`src/rtl/bcd_serial_adder_pkg.sv`:
```
// rtl/bcd_serial_adder_pkg.sv - shared state encoding and BCD constants for the serial adder
package bcd_serial_adder_pkg;

  typedef enum logic [1:0] {
    S_IDLE  = 2'd0,
    S_RUN   = 2'd1,
    S_CARRY = 2'd2
  } state_t;

  localparam logic [4:0] BCD_MAX = 5'd9;
  localparam logic [3:0] BCD_ADJ = 4'd6;

endpackage

```
`src/rtl/bcd_digit_add.sv`:
```
// rtl/bcd_digit_add.sv - single BCD digit add with decimal correction
module bcd_digit_add
  import bcd_serial_adder_pkg::*;
(
  input  logic [3:0] a,
  input  logic [3:0] b,
  input  logic       cin,
  output logic [3:0] s,
  output logic       cout
);

  logic [4:0] raw;

  always_comb begin
    raw  = {1'b0, a} + {1'b0, b} + {4'b0000, cin};
    cout = (raw > BCD_MAX);
    // Adding 6 skips the six unused codes so the low nibble wraps to the decimal digit.
    s    = cout ? (raw[3:0] + BCD_ADJ) : raw[3:0];
  end

endmodule

```
`src/rtl/bcd_serial_adder.sv`:
```
// rtl/bcd_serial_adder.sv - serial LSD-first BCD adder with ready/valid digit streams
// Define BCD_SERIAL_ADDER_CHECK_EN to flag accepted operand digits above 9 on err.
module bcd_serial_adder
  import bcd_serial_adder_pkg::*;
#(
  parameter int MAX_DIGITS = 4
) (
  input  logic       Clock,
  input  logic       Resetn,
  input  logic       in_valid,
  output logic       in_ready,
  input  logic [3:0] a_digit,
  input  logic [3:0] b_digit,
  input  logic       in_last,
  output logic       out_valid,
  input  logic       out_ready,
  output logic [3:0] sum_digit,
  output logic       out_last,
  output logic       err
);

  localparam int CW = $clog2(MAX_DIGITS + 1);
  localparam logic [CW-1:0] MAX_CNT = CW'(MAX_DIGITS);

  state_t          state;
  state_t          state_next;
  logic            carry;
  logic [CW-1:0]   dcnt;
  logic [CW-1:0]   cnt_base;
  logic [CW-1:0]   cnt_inc;
  logic            in_fire;
  logic            out_fire;
  logic            slot_free;
  logic            final_beat;
  logic            forced_final;
  logic            carry_emit;
  logic            digit_err;
  logic            err_base;
  logic [3:0]      add_sum;
  logic            add_cout;

  bcd_digit_add u_digit_add (
    .a    (a_digit),
    .b    (b_digit),
    .cin  (carry),
    .s    (add_sum),
    .cout (add_cout)
  );

  assign slot_free = !out_valid || out_ready;
  assign out_fire  = out_valid && out_ready;
  assign in_fire   = in_valid && in_ready;

  // A result closing on this very edge frees the count and err for a beat accepted alongside it.
  assign cnt_base     = (out_fire && out_last) ? '0 : dcnt;
  assign err_base     = (out_fire && out_last) ? 1'b0 : err;
  assign cnt_inc      = cnt_base + CW'(1);
  assign final_beat   = in_last || (cnt_inc == MAX_CNT);
  assign forced_final = final_beat && !in_last;

`ifdef BCD_SERIAL_ADDER_CHECK_EN
  assign digit_err = ({1'b0, a_digit} > BCD_MAX) || ({1'b0, b_digit} > BCD_MAX);
`else
  assign digit_err = 1'b0;
`endif

  always_ff @(posedge Clock or negedge Resetn) begin
    if (!Resetn) begin
      state <= S_IDLE;
    end else begin
      state <= state_next;
    end
  end

  always_comb begin
    state_next = state;
    case (state)
      S_IDLE, S_RUN: begin
        if (in_fire) begin
          if (!final_beat) begin
            state_next = S_RUN;
          end else if (add_cout) begin
            state_next = S_CARRY;
          end else begin
            state_next = S_IDLE;
          end
        end
      end
      S_CARRY: begin
        if (slot_free) begin
          state_next = S_IDLE;
        end
      end
      default: state_next = S_IDLE;
    endcase
  end

  always_comb begin
    in_ready   = 1'b0;
    carry_emit = 1'b0;
    case (state)
      S_IDLE, S_RUN: in_ready   = slot_free;
      S_CARRY:       carry_emit = slot_free;
      default: begin
        in_ready   = 1'b0;
        carry_emit = 1'b0;
      end
    endcase
  end

  // Output register only reloads when the slot is empty or draining, so held beats stay stable.
  always_ff @(posedge Clock or negedge Resetn) begin
    if (!Resetn) begin
      carry     <= 1'b0;
      dcnt      <= '0;
      out_valid <= 1'b0;
      sum_digit <= 4'd0;
      out_last  <= 1'b0;
      err       <= 1'b0;
    end else if (in_fire) begin
      out_valid <= 1'b1;
      sum_digit <= add_sum;
      out_last  <= final_beat && !add_cout;
      err       <= err_base || forced_final || digit_err;
      carry     <= add_cout;
      dcnt      <= cnt_inc;
    end else if (carry_emit) begin
      out_valid <= 1'b1;
      sum_digit <= 4'd1;
      out_last  <= 1'b1;
      err       <= err_base;
      carry     <= 1'b0;
    end else if (out_fire) begin
      out_valid <= 1'b0;
      if (out_last) begin
        err  <= 1'b0;
        dcnt <= '0;
      end
    end
  end

endmodule

```
`config.mk`:
```
export PLATFORM = ihp-sg13g2
export DESIGN_NAME = bcd_serial_adder
export DESIGN_NICKNAME = d
export VERILOG_FILES = /design/src/rtl/bcd_serial_adder_pkg.sv /design/src/rtl/bcd_digit_add.sv /design/src/rtl/bcd_serial_adder.sv
export SDC_FILE = /design/constraint.sdc
export NUM_CORES = 1
export LEC_CHECK = 0
export BUFFER_PORTS_ARGS = -buffer_cell sg13g2_buf_2
export CELL_PAD_IN_SITES_DETAIL_PLACEMENT = 0
export CELL_PAD_IN_SITES_GLOBAL_PLACEMENT = 1
export CORE_MARGIN = 20
export CORE_UTILIZATION = 44
export CTS_CLUSTER_DIAMETER = 50
export DETAILED_ROUTE_END_ITERATION = 7
export PLACE_DENSITY = 0.8
export REMOVE_ABC_BUFFERS = 1
export SLEW_MARGIN = 10
export SYNTH_ARGS = -nofsm -noshare
export SYNTH_HDL_FRONTEND = slang
export SYNTH_HIERARCHICAL = 1
export SYNTH_SLANG_ARGS = --single-unit
```
`constraint.sdc`:
```
create_clock -name Clock -period 1.7 [get_ports Clock]
set_input_delay 0.34 -clock Clock [delete_from_list [all_inputs] [get_ports Clock]]
set_output_delay 0.34 -clock Clock [all_outputs]
set_load 0.02 [all_outputs]
```
==> reports/metrics.yaml, run 1 <==
floorplan:
  floorplan.tapcells: 0
  floorplan.io_pins: 21
  die_ar_um2: 12000
  core_area_um2: 4440
  die-width_um: 109
  starting_utilization_of_the_core_area_pct: 47.7
  num_rows: 17
  die_h_um: 109
timing:
  finalSetupTns_ps: 0
  rsz0062_at_grt: "no"
  final_report_setup_violation_count: 0
  post_route_setup_slack_ps: 334
  finalWorstPathRequiredPeriod_ps: 1370
  finalHoldViolCount: 0
  fin_crit_sh_pct: 80.4
  worst_clock_skew_ps: 4.95
  fanout_violations: 0
  maxSlewViolCount: 0
  timing.max_slew.rel_slack_pct: 85.5
  timing_worst_slew_pin_value_ps: 363
  max_clock_freq_mhz: 732
clocking:
  clock_tree_sinks: 13
  buffer_levels_on_the_longest_clock_path: 2
  cts.htree.levels: 1
  cts_root_buffer: "sg13g2_buf_2"
  numCtsBuffers: 3
  clock_pin_transition_on_the_worst_setup_and_hold_timing_paths_ps: 80
  cts_resized: 0
  tritoncts: "done"
  worst_skew_pair.late_latency_ps: 180
  cts_post_setup_buffers_inserted: 0
  cts_hold_repair.buffers: 0
cells_and_area:
  n_antenna_cell: 0
  growth_of_design_area_from_synthesis_to_finish_pct: 4.37
  finish.net_count: 192
  final_standard_cell_count_with_taps_included_and_fillers_excluded: 178
  utilization_pct: 49.8
  drive_gt1_share_pct: 15.7
  final_cell_area_um2: 2210
route:
  routedWlPerCell_um: 23.2
  route.detailed.drc: 0
  total_wirelength_of_the_detailed_routed_design_um: 4130
  num_vias: 1136
  first_pass_iters: 4
  ant_nets: 0
  detailroute.wirelength.metal3_um: 1790
  metal4_wirelength_um: 63
  wirelength_metal2_um: 2270
  dr.first_iter.drc_count: 120
  via_per_inst: 6.38
worst_setup_path:
  crit_top_cell: "sg13g2_a22oi_1"
  launch_point_of_the_worst_reg_to_reg_path: "carry$_DFFE_PN0P_"
  timing.critical_path.required_ps: 1770
  crit_family: "simple AND/OR/NAND/NOR gates"
  worst_path_max_delay_cell: "sg13g2_dfrbpq_1"
  timing_worst_setup_path_type: "register to register"
  cp_num_buf_inv: 2
  worstSetupStartpointType: "register"
  cells_along_the_critical_path: "or2_2, buf_1, and3_1, a22oi_1, a221oi_1, or4_1, a22oi_1, inv_1"
  critPathLaunch: "carry$_DFFE_PN0P_"
  critical_path_arrival_ps: 1430
  crit_path_max_incr_delay_ps: 240
  crit_fanout: 7
  critical_path.endpoint_type: "register"
placement:
  placed_area_um2: 2180
  detailedPlacementHpwl_um: 3380
  post-place-ws_ps: 181
  io_buffer_count: 20
  place_inst: 174
  gp_congestion: 0.476
power_and_ir_drop:
  total_leakage_power_nw: 146
  switching_power_mw: 0.356
  pwr-share-seq_pct: 55.7
  vdd_ir_drop_max_mv: 2.77
  switching_share_pct: 30.8
  pwr-share-comb_pct: 35.6
  internal_power_mw: 0.799
  clockPowerShare_pct: 8.7
  power_density_nw_per_um2: 523
grt:
  grt_max_degree: 9
  grt_pass1_vias: 1158
  grt_overflow: 0
  antenna_found_initial: 0
  grt_use_total_pct: 4.76
  grt_pass1_wl_um: 6730
synth:
  ys_dominant_reg_cell: "sg13g2_dfrbpq_1"
  post_synth_inst_count: 152
  ys_ff_latch: 13
  synth_area_leaders: "sg13g2_dfrbpq_1, sg13g2_buf_8, sg13g2_a21oi_1, sg13g2_a22oi_1, sg13g2_o21ai_1"
  yosys.area.top_type: "sg13g2_dfrbpq_1"
  synthMostInstantiatedCell: "sg13g2_a21oi_1"
  yosys_warnings: 4
  synth.cell_area_um2: 2120
  synth.cells.most_frequent: "sg13g2_a21oi_1, sg13g2_dfrbpq_1, sg13g2_o21ai_1"
  yosys.cell_types.count: 29
  synthesis.area_per_instance_um2: 13.9
  portion_of_the_post_synthesis_area_used_by_sequential_elements_pct: 30.1
  top_area_cell_type_share_of_the_netlist_area_pct: 30.1
min_path:
  holdCritStartpoint: "err$_DFFE_PN0P_"
  hold_path_class: "register to register"
run:
  max-cap-violations: 0
status:
  outcome: "completed"
metal layers:
layer	global-route usage (%)	part of all wire, %	vias to the layer above
Metal2	12.3	55	506
Metal5	0	0	-
Metal1	-	-	606
Metal4	0	1.5	0
Metal3	7.36	43	24
power by group through the flow:
stage                     clock, mW  sequential, mW  combinational (mW)
after floorplan                   0           0.675               0.235
final                         0.101           0.643               0.411
after CTS                     0.104           0.645               0.414
after global placement            0           0.648               0.405
after global routing          0.113           0.654               0.455
after detailed placement          0           0.655               0.411
state kept, by name (all words and copies together), names as in the netlist:
name	flops
sum_digit	4
dcnt	3
state	2
carry	1
err	1
out_last	1
out_valid	1
path summary, 6_finish.rpt:
kind                       cells after the start  slack (ps)                  endpoint
setup reg to reg                               8         330  sum_digit[2]$_DFFE_PN0P_
hold reg to reg                                2         290           err$_DFFE_PN0P_
hold / removal                                 2         290           err$_DFFE_PN0P_
min in group asynchronous                      1         410       dcnt[1]$_DFFE_PN0P_
max in group asynchronous                      2        1050      state[1]$_DFFE_PN0P_
setup / recovery                               8         330  sum_digit[2]$_DFFE_PN0P_
worst min-delay path: cells and delay by family, from the launching register on:
| kind | cells | cell delay, ps |
|---|---|---|
| compound gates | 1 | 40 |
| simple gates | 1 | 30 |
| flops | 1 | 200 |
layout make-up:
cell class | instances | area (µm²)
clock buffer | 3 | 27.2
clock inverter | 1 | 5.44
fill | 278 | 2230
inverter | 12 | 65.3
multi-input combinational | 116 | 1200
sequential | 13 | 637
timing repair buffer | 33 | 276
cell families (layout without fill, tap and decap cells):
family                 after synthesis  after routing  synth area share, %
buffers and inverters               23             49                 13.3
flip-flops                          13             13                 30.1
AO/OA/AOI/OAI                       48             48                 23.6
multiplexers                         4              4                 3.43
AND/OR/NAND/NOR                     60             60                 26.8
XOR/XNOR                             4              4                 2.74
metrics by stage:
stage	hold slack [ps]	total power, mW
global placement	272	1.05
global route	315	1.22
floorplan	280	0.909
detailed placement	274	1.07
CTS	297	1.16
finish	291	1.16
cells in the final DEF, fill, tap and decap left out:
master	n
sg13g2_buf_2	23
sg13g2_a21oi_1	14
sg13g2_o21ai_1	13
sg13g2_inv_1	13
sg13g2_dfrbpq_1	13
sg13g2_buf_1	13
sg13g2_a22oi_1	11
sg13g2_nand2_1	8
sg13g2_nand2b_1	6
sg13g2_nor2_1	6
sg13g2_nor3_1	6
sg13g2_nor2b_1	5
sg13g2_nand4_1	5
sg13g2_and2_1	5
sg13g2_a21o_1	5
sg13g2_and3_1	4
sg13g2_a221oi_1	4
sg13g2_nand3_1	4
sg13g2_mux2_1	4
sg13g2_or2_2	3
sg13g2_nor4_1	3
sg13g2_nand3b_1	2
sg13g2_xnor2_1	2
sg13g2_xor2_1	2
sg13g2_a21oi_2	1
sg13g2_nor2_2	1
sg13g2_or4_1	1
sg13g2_or2_1	1
Note: power is estimated with default switching activity, not from simulation.
==> inputs of run 2 (changes only) <==
==> constraint.sdc (replaced) <==
create_clock -name Clock -period 1.3 [get_ports Clock]
set_input_delay 0.26 -clock Clock [delete_from_list [all_inputs] [get_ports Clock]]
set_output_delay 0.26 -clock Clock [all_outputs]
set_load 0.02 [all_outputs]
==> run 2 against run 1 <==
Against the previous run:
- maximum frequency rose by 13%
- critical path type unchanged
- non-clock buffer count increased by 15
- routed wire length grew 0.78%
- worst hold slack gained 2.7 ps
- largest cell class unchanged
==> reports/metrics.yaml, run 2 (synthesized netlist as in run 1, its figures left out) <==
route:
  total_wirelength_of_the_detailed_routed_design_um: 4160
  first_pass_iters: 4
  routedWlPerCell_um: 21.5
  num_vias: 1208
  via_per_inst: 6.26
  route.detailed.drc: 0
  ant_nets: 0
  dr.first_iter.drc_count: 94
grt:
  antenna_found_initial: 0
  grt_use_total_pct: 5.15
  grt_pass1_wl_um: 7350
  grt_max_degree: 9
  grt_overflow: 0
  grt_pass1_vias: 1243
floorplan:
  die-width_um: 109
  starting_utilization_of_the_core_area_pct: 47.7
  floorplan.tapcells: 0
  die_ar_um2: 12000
  die_h_um: 109
  core_area_um2: 4440
  num_rows: 17
  floorplan.io_pins: 21
placement:
  detailedPlacementHpwl_um: 3440
  io_buffer_count: 20
  place_inst: 186
  gp_congestion: 0.479
worst_setup_path:
  reg2reg_setup_slack_ps: 90
  timing_worst_setup_path_type: "register to register"
  critical_path_arrival_ps: 1280
  timing.critical_path.required_ps: 1370
  crit_fanout: 6
  critical_path.endpoint_type: "register"
  worstSetupStartpointType: "register"
timing:
  max_clock_freq_mhz: 826
  fanout_violations: 0
  rsz0062_at_grt: "yes"
  timing_worst_slew_pin_value_ps: 226
  worst_clock_skew_ps: 1.05
  finalHoldViolCount: 0
  finalWorstPathRequiredPeriod_ps: 1210
  timing.max_slew.rel_slack_pct: 91.0
  final_report_setup_violation_count: 0
  maxSlewViolCount: 0
  fin_crit_sh_pct: 93.2
  hold-worst-slack_ps: 294
status:
  outcome: "completed"
power_and_ir_drop:
  vdd_ir_drop_max_mv: 6.57
  power_density_nw_per_um2: 658
  total_leakage_power_nw: 140
clocking:
  cts_hold_repair.buffers: 0
  cts_root_buffer: "sg13g2_buf_2"
  tritoncts: "done"
  cts.htree.levels: 1
  clock_pin_transition_on_the_worst_setup_and_hold_timing_paths_ps: 70
  buffer_levels_on_the_longest_clock_path: 2
  numCtsBuffers: 3
  worst_skew_pair.late_latency_ps: 170
  clock_tree_sinks: 13
cells_and_area:
  final_standard_cell_count_with_taps_included_and_fillers_excluded: 193
  growth_of_design_area_from_synthesis_to_finish_pct: 11.0
  finish.net_count: 207
  biggestRegsByFlops: "sum_digit x4, dcnt x3, state x2"
  n_antenna_cell: 0
  utilization_pct: 52.9
  mostFrequentLayoutCell: "sg13g2_buf_2"
  most-common-layout-cells: "sg13g2_buf_2, sg13g2_buf_1, sg13g2_o21ai_1, sg13g2_inv_1, sg13g2_a21oi_1"
  drive_gt1_share_pct: 18.1
  registers.top_by_ff_count: "sum_digit"
  largest_register_ff_count: 4
min_path:
  hold_path_class: "register to register"
run:
  max-cap-violations: 0
-- run 2: cell types whose count changed in the layout (fill, tap and decap cells not counted), sizes merged --
| cell | delta |
|---|---|
| buf | +15 |
-- run 2: timing repair --
| item | in CTS | in global routing |
|---|---|---|
| setup endpoints to repair | 0 | 5 |
| setup buffers | 0 | 3 |
| resized for setup | 0 | 6 |
-- run 2: stage by stage --
step           setup WS, ps  TNS (ps)  power [mW]  instance area, µm²
2_1_floorplan           110         0        1.19                1900
3_3_place_gp          -15.9     -19.9        1.40                2270
3_5_place_dp          -55.3      -126        1.42                2270
4_1_cts                45.2         0        1.54                2300
5_1_grt               -3.96     -3.96        1.65                2350
6_report               88.9         0        1.55                2350
-- run 2: worst paths after layout --
check / to / cells after the start / from
worst min-delay path: sum_digit[0]$_DFFE_PN0P_ / 2 / sum_digit[0]$_DFFE_PN0P_
min in group asynchronous: err$_DFFE_PN0P_ / 1 / Resetn
worst max-delay path: sum_digit[2]$_DFFE_PN0P_ / 8 / carry$_DFFE_PN0P_
max in group asynchronous: out_valid$_DFFE_PN0P_ / 2 / Resetn
worst min register to register: sum_digit[0]$_DFFE_PN0P_ / 2 / sum_digit[0]$_DFFE_PN0P_
worst max register to register: sum_digit[2]$_DFFE_PN0P_ / 8 / carry$_DFFE_PN0P_
-- run 2: final cells by class --
class | instances | area [µm²]
Clock buffer | 3 | 27.2
Clock inverter | 1 | 5.44
Fill cell | 275 | 2090
Inverter | 12 | 65.3
Multi-Input combinational cell | 116 | 1210
Sequential cell | 13 | 639
Timing Repair Buffer | 48 | 406
-- run 2: where the power goes --
group | internal [mW] | switching [mW] | total (mW)
clock | 0.0487 | 0.0787 | 0.128
sequential | 0.760 | 0.0796 | 0.840
combinational | 0.268 | 0.310 | 0.578
total | 1.08 | 0.468 | 1.55
-- run 2: routing by layer --
layer | routed length (µm) | GRT usage (%)
Metal2 | 2190 | 13.2
Metal3 | 1900 | 8.04
Metal4 | 71 | 0
Metal5 | 0 | 0
-- run 2: critical path: stages (launching register included) --
cell and delay, ps:
sg13g2_dfrbpq_2 210, sg13g2_a21o_2 170, sg13g2_buf_2 90, sg13g2_and3_1 80
sg13g2_o21ai_1 120, sg13g2_a221oi_1 100, sg13g2_or4_1 220, sg13g2_a22oi_1 80
sg13g2_inv_1 40
==> inputs of run 3 (changes only) <==
--- a/config.mk
+++ b/config.mk
@@ -5,15 +5,17 @@
 export SDC_FILE = /design/constraint.sdc
 export NUM_CORES = 1
 export LEC_CHECK = 0
+export ABC_AREA = 1
 export BUFFER_PORTS_ARGS = -buffer_cell sg13g2_buf_2
 export CELL_PAD_IN_SITES_DETAIL_PLACEMENT = 0
 export CELL_PAD_IN_SITES_GLOBAL_PLACEMENT = 1
-export CORE_MARGIN = 20
-export CORE_UTILIZATION = 44
+export CORE_AREA = 20 20 83 86
 export CTS_CLUSTER_DIAMETER = 50
 export DETAILED_ROUTE_END_ITERATION = 7
-export PLACE_DENSITY = 0.8
+export DIE_AREA = 0 0 103 106
+export PLACE_DENSITY = 0.76
 export REMOVE_ABC_BUFFERS = 1
+export SKIP_LAST_GASP = 1
 export SLEW_MARGIN = 10
 export SYNTH_ARGS = -nofsm -noshare
 export SYNTH_HDL_FRONTEND = slang
==> run 3 against run 2 <==
Against the previous run:
- critical path depth rose by 5
- maximum frequency grew 4.7%
- clock power is 3% higher
- global-route usage fell by 1.7 points
- sequential power decreased by 1%
- clock-buffer cell count unchanged
- synthesized cell count is 28% lower
- routed wire length fell by 41%
- critical path type unchanged
==> reports/metrics.yaml, run 3 <==
worst_setup_path:
  timing.critical_path.required_ps: 1350
  critical_path_arrival_ps: 1210
  crit_end: "sum_digit[2]$_DFFE_PN0P_"
  r2r_end: "sum_digit[2]$_DFFE_PN0P_"
  crit_path_max_incr_delay_ps: 220
  critical_path.endpoint_type: "register"
  worstSetupStartpointType: "register"
  critical_path_cell_count: 13
  worst_path_max_delay_cell: "sg13g2_dfrbpq_2"
  reg2reg_depth: 13
  timing_worst_setup_path_type: "register to register"
  cp_num_buf_inv: 1
  critPathLaunch: "carry$_DFFE_PN0P_"
  crit_fanout: 4
  reg2reg_setup_slack_ps: 140
  launch_point_of_the_worst_reg_to_reg_path: "carry$_DFFE_PN0P_"
  crit_top_cell: "sg13g2_nand2_1"
  cells_along_the_critical_path: "inv_4, o21ai_1, nand2_1, nand2_2, xnor2_1, nand2_2, nand2_2, nand2_2, nand2_1, nand2_1, nand2_1, nand2_1, o21ai_1"
  crit_family: "simple AND/OR/NAND/NOR gates"
route:
  route.detailed.drc: 0
  total_wirelength_of_the_detailed_routed_design_um: 2440
  detailroute.wirelength.metal3_um: 1060
  metal4_wirelength_um: 14
  num_vias: 676
  via_per_inst: 4.97
  routedWlPerCell_um: 17.9
  first_pass_iters: 4
  wirelength_metal2_um: 1370
  ant_nets: 0
  dr.first_iter.drc_count: 18
cells_and_area:
  drive_gt1_share_pct: 32.4
  most-common-layout-cells: "sg13g2_nand2_1, sg13g2_buf_2, sg13g2_nand2_2"
  utilization_pct: 45.7
  largest_register_ff_count: 4
  n_antenna_cell: 0
  mostFrequentLayoutCell: "sg13g2_nand2_1"
  registers.top_by_ff_count: "sum_digit"
  finish.net_count: 150
  growth_of_design_area_from_synthesis_to_finish_pct: 14.2
  biggestRegsByFlops: "sum_digit x4, dcnt x3, state x2"
timing:
  worst_clock_skew_ps: 0.276
  rsz0062_at_grt: "no"
  maxSlewViolCount: 0
  fanout_violations: 0
  max_clock_freq_mhz: 865
  finalHoldViolCount: 0
  fin_crit_sh_pct: 88.9
  finalSetupTns_ps: 0
  timing.max_slew.rel_slack_pct: 82.3
  timing_worst_slew_pin_value_ps: 445
  final_report_setup_violation_count: 0
  finalWorstPathRequiredPeriod_ps: 1160
power_and_ir_drop:
  power_density_nw_per_um2: 861
  pwr-share-comb_pct: 35.0
  internal_power_mw: 1.03
  pwr-share-seq_pct: 56.1
  vdd_ir_drop_max_mv: 8.04
  switching_power_mw: 0.451
  total_leakage_power_nw: 132
  clockPowerShare_pct: 8.9
  switching_share_pct: 30.4
synth:
  synthMostInstantiatedCell: "sg13g2_nand2_1"
  synth.cells.most_frequent: "sg13g2_nand2_1, sg13g2_dfrbpq_1, sg13g2_nand2_2"
  top_area_cell_type_share_of_the_netlist_area_pct: 42.2
  post_synth_inst_count: 110
  synth-compound-area-share_pct: 6.25
  ys_dominant_reg_cell: "sg13g2_dfrbpq_1"
  yosys.cell_types.count: 18
  synth_mux_area_share_pct: 0
  synth_area_leaders: "sg13g2_dfrbpq_1, sg13g2_nand2_1, sg13g2_nand2_2, sg13g2_nand3_1, sg13g2_xor2_1"
  simple_gate_share_of_the_synthesized_area_pct: 33.5
  yosys_warnings: 4
  portion_of_the_post_synthesis_area_used_by_sequential_elements_pct: 42.2
  yosys.area.top_type: "sg13g2_dfrbpq_1"
  synthesis.area_per_instance_um2: 13.7
  synth.cell_area_um2: 1510
  post_synthesis_xor_xnor_area_fraction_pct: 8.65
  combinational_family_with_the_most_area_after_synthesis: "simple AND/OR/NAND/NOR gates"
  ys_ff_latch: 13
floorplan:
  die_ar_um2: 10900
  die_h_um: 106
  die-width_um: 103
  floorplan.io_pins: 21
  starting_utilization_of_the_core_area_pct: 40.0
  floorplan.tapcells: 0
  num_rows: 16
  core_area_um2: 3770
clocking:
  numCtsBuffers: 3
  cts_root_buffer: "sg13g2_buf_2"
  buffer_levels_on_the_longest_clock_path: 2
  clock_pin_transition_on_the_worst_setup_and_hold_timing_paths_ps: 70
  tritoncts: "done"
  cts.htree.levels: 1
  clock_tree_sinks: 13
  worst_skew_pair.late_latency_ps: 170
placement:
  io_buffer_count: 20
  gp_congestion: 0.494
  detailedPlacementHpwl_um: 1990
grt:
  grt_pass1_vias: 738
  grt_overflow: 0
  grt_max_degree: 9
  grt_use_total_pct: 3.49
  antenna_found_initial: 0
  grt_pass1_wl_um: 4160
min_path:
  hold_path_class: "input pin to register"
run:
  max-cap-violations: 0
status:
  outcome: "completed"
## run 3: repair_timing
item	CTS	global route
gates resized for setup	0	1
setup buffers	0	1
setup endpoints to repair	0	1
hold buffers	0	0
## run 3: worst min path at each step
stage | from | to | cells past startpoint
finish | out_ready | out_valid$_DFFE_PN0P_ | 4
global route | out_ready | out_valid$_DFFE_PN0P_ | 4
CTS | out_ready | out_valid$_DFFE_PN0P_ | 4
detailed placement | err$_DFFE_PN0P_ | err$_DFFE_PN0P_ | 2
global placement | sum_digit[0]$_DFFE_PN0P_ | sum_digit[0]$_DFFE_PN0P_ | 2
floorplan | state[0]$_DFFE_PN0P_ | state[0]$_DFFE_PN0P_ | 2
## run 3: power by group through the flow
stage                     Clock (mW)  Sequential [mW]  Combinational [mW]
after global placement             0            0.839               0.521
after CTS                      0.136            0.832               0.528
after floorplan                    0            0.886               0.313
after detailed placement           0            0.843               0.525
after global routing           0.154            0.845               0.591
final                          0.132            0.832               0.520
## run 3: worst min-delay path: stages
cell            delay (ps)
sg13g2_buf_2            60
sg13g2_inv_2            30
sg13g2_nand2_2          40
sg13g2_nand2_1          50
## run 3: cells by family after synthesis
group                  after synthesis
AO/OA/AOI/OAI                       10
XOR/XNOR                             9
buffers and inverters               18
flip-flops                          13
AND/OR/NAND/NOR                     60
## run 3: routing by layer
layer   up-vias  track usage, %  part of all wire, %
Metal5        -               0                    0
Metal4        0               0                 0.57
Metal3        2            5.13                   43
Metal2      280            9.47                   56
Metal1      394               -                    -
## run 3: final cells by class
type	count	area [µm²]
fillers	260	2050
multi-input cells	79	731
flip-flops and latches	13	639
repair buffers	23	203
inverters	17	118
clock buffers	3	27.2
clock inverters	1	5.44
## run 3: metrics by stage
step | power, mW | setup WS (ps) | instance area, µm² | instances | hold slack, ps
global placement | 1.36 | 26.9 | 1680 | 131 | 281
CTS | 1.50 | 87.8 | 1710 | 135 | 283
detailed placement | 1.37 | 4.69 | 1680 | 131 | 287
finish | 1.48 | 144 | 1720 | 136 | 289
global route | 1.59 | 15.9 | 1720 | 136 | 290
floorplan | 1.20 | 170 | 1490 | 109 | 275
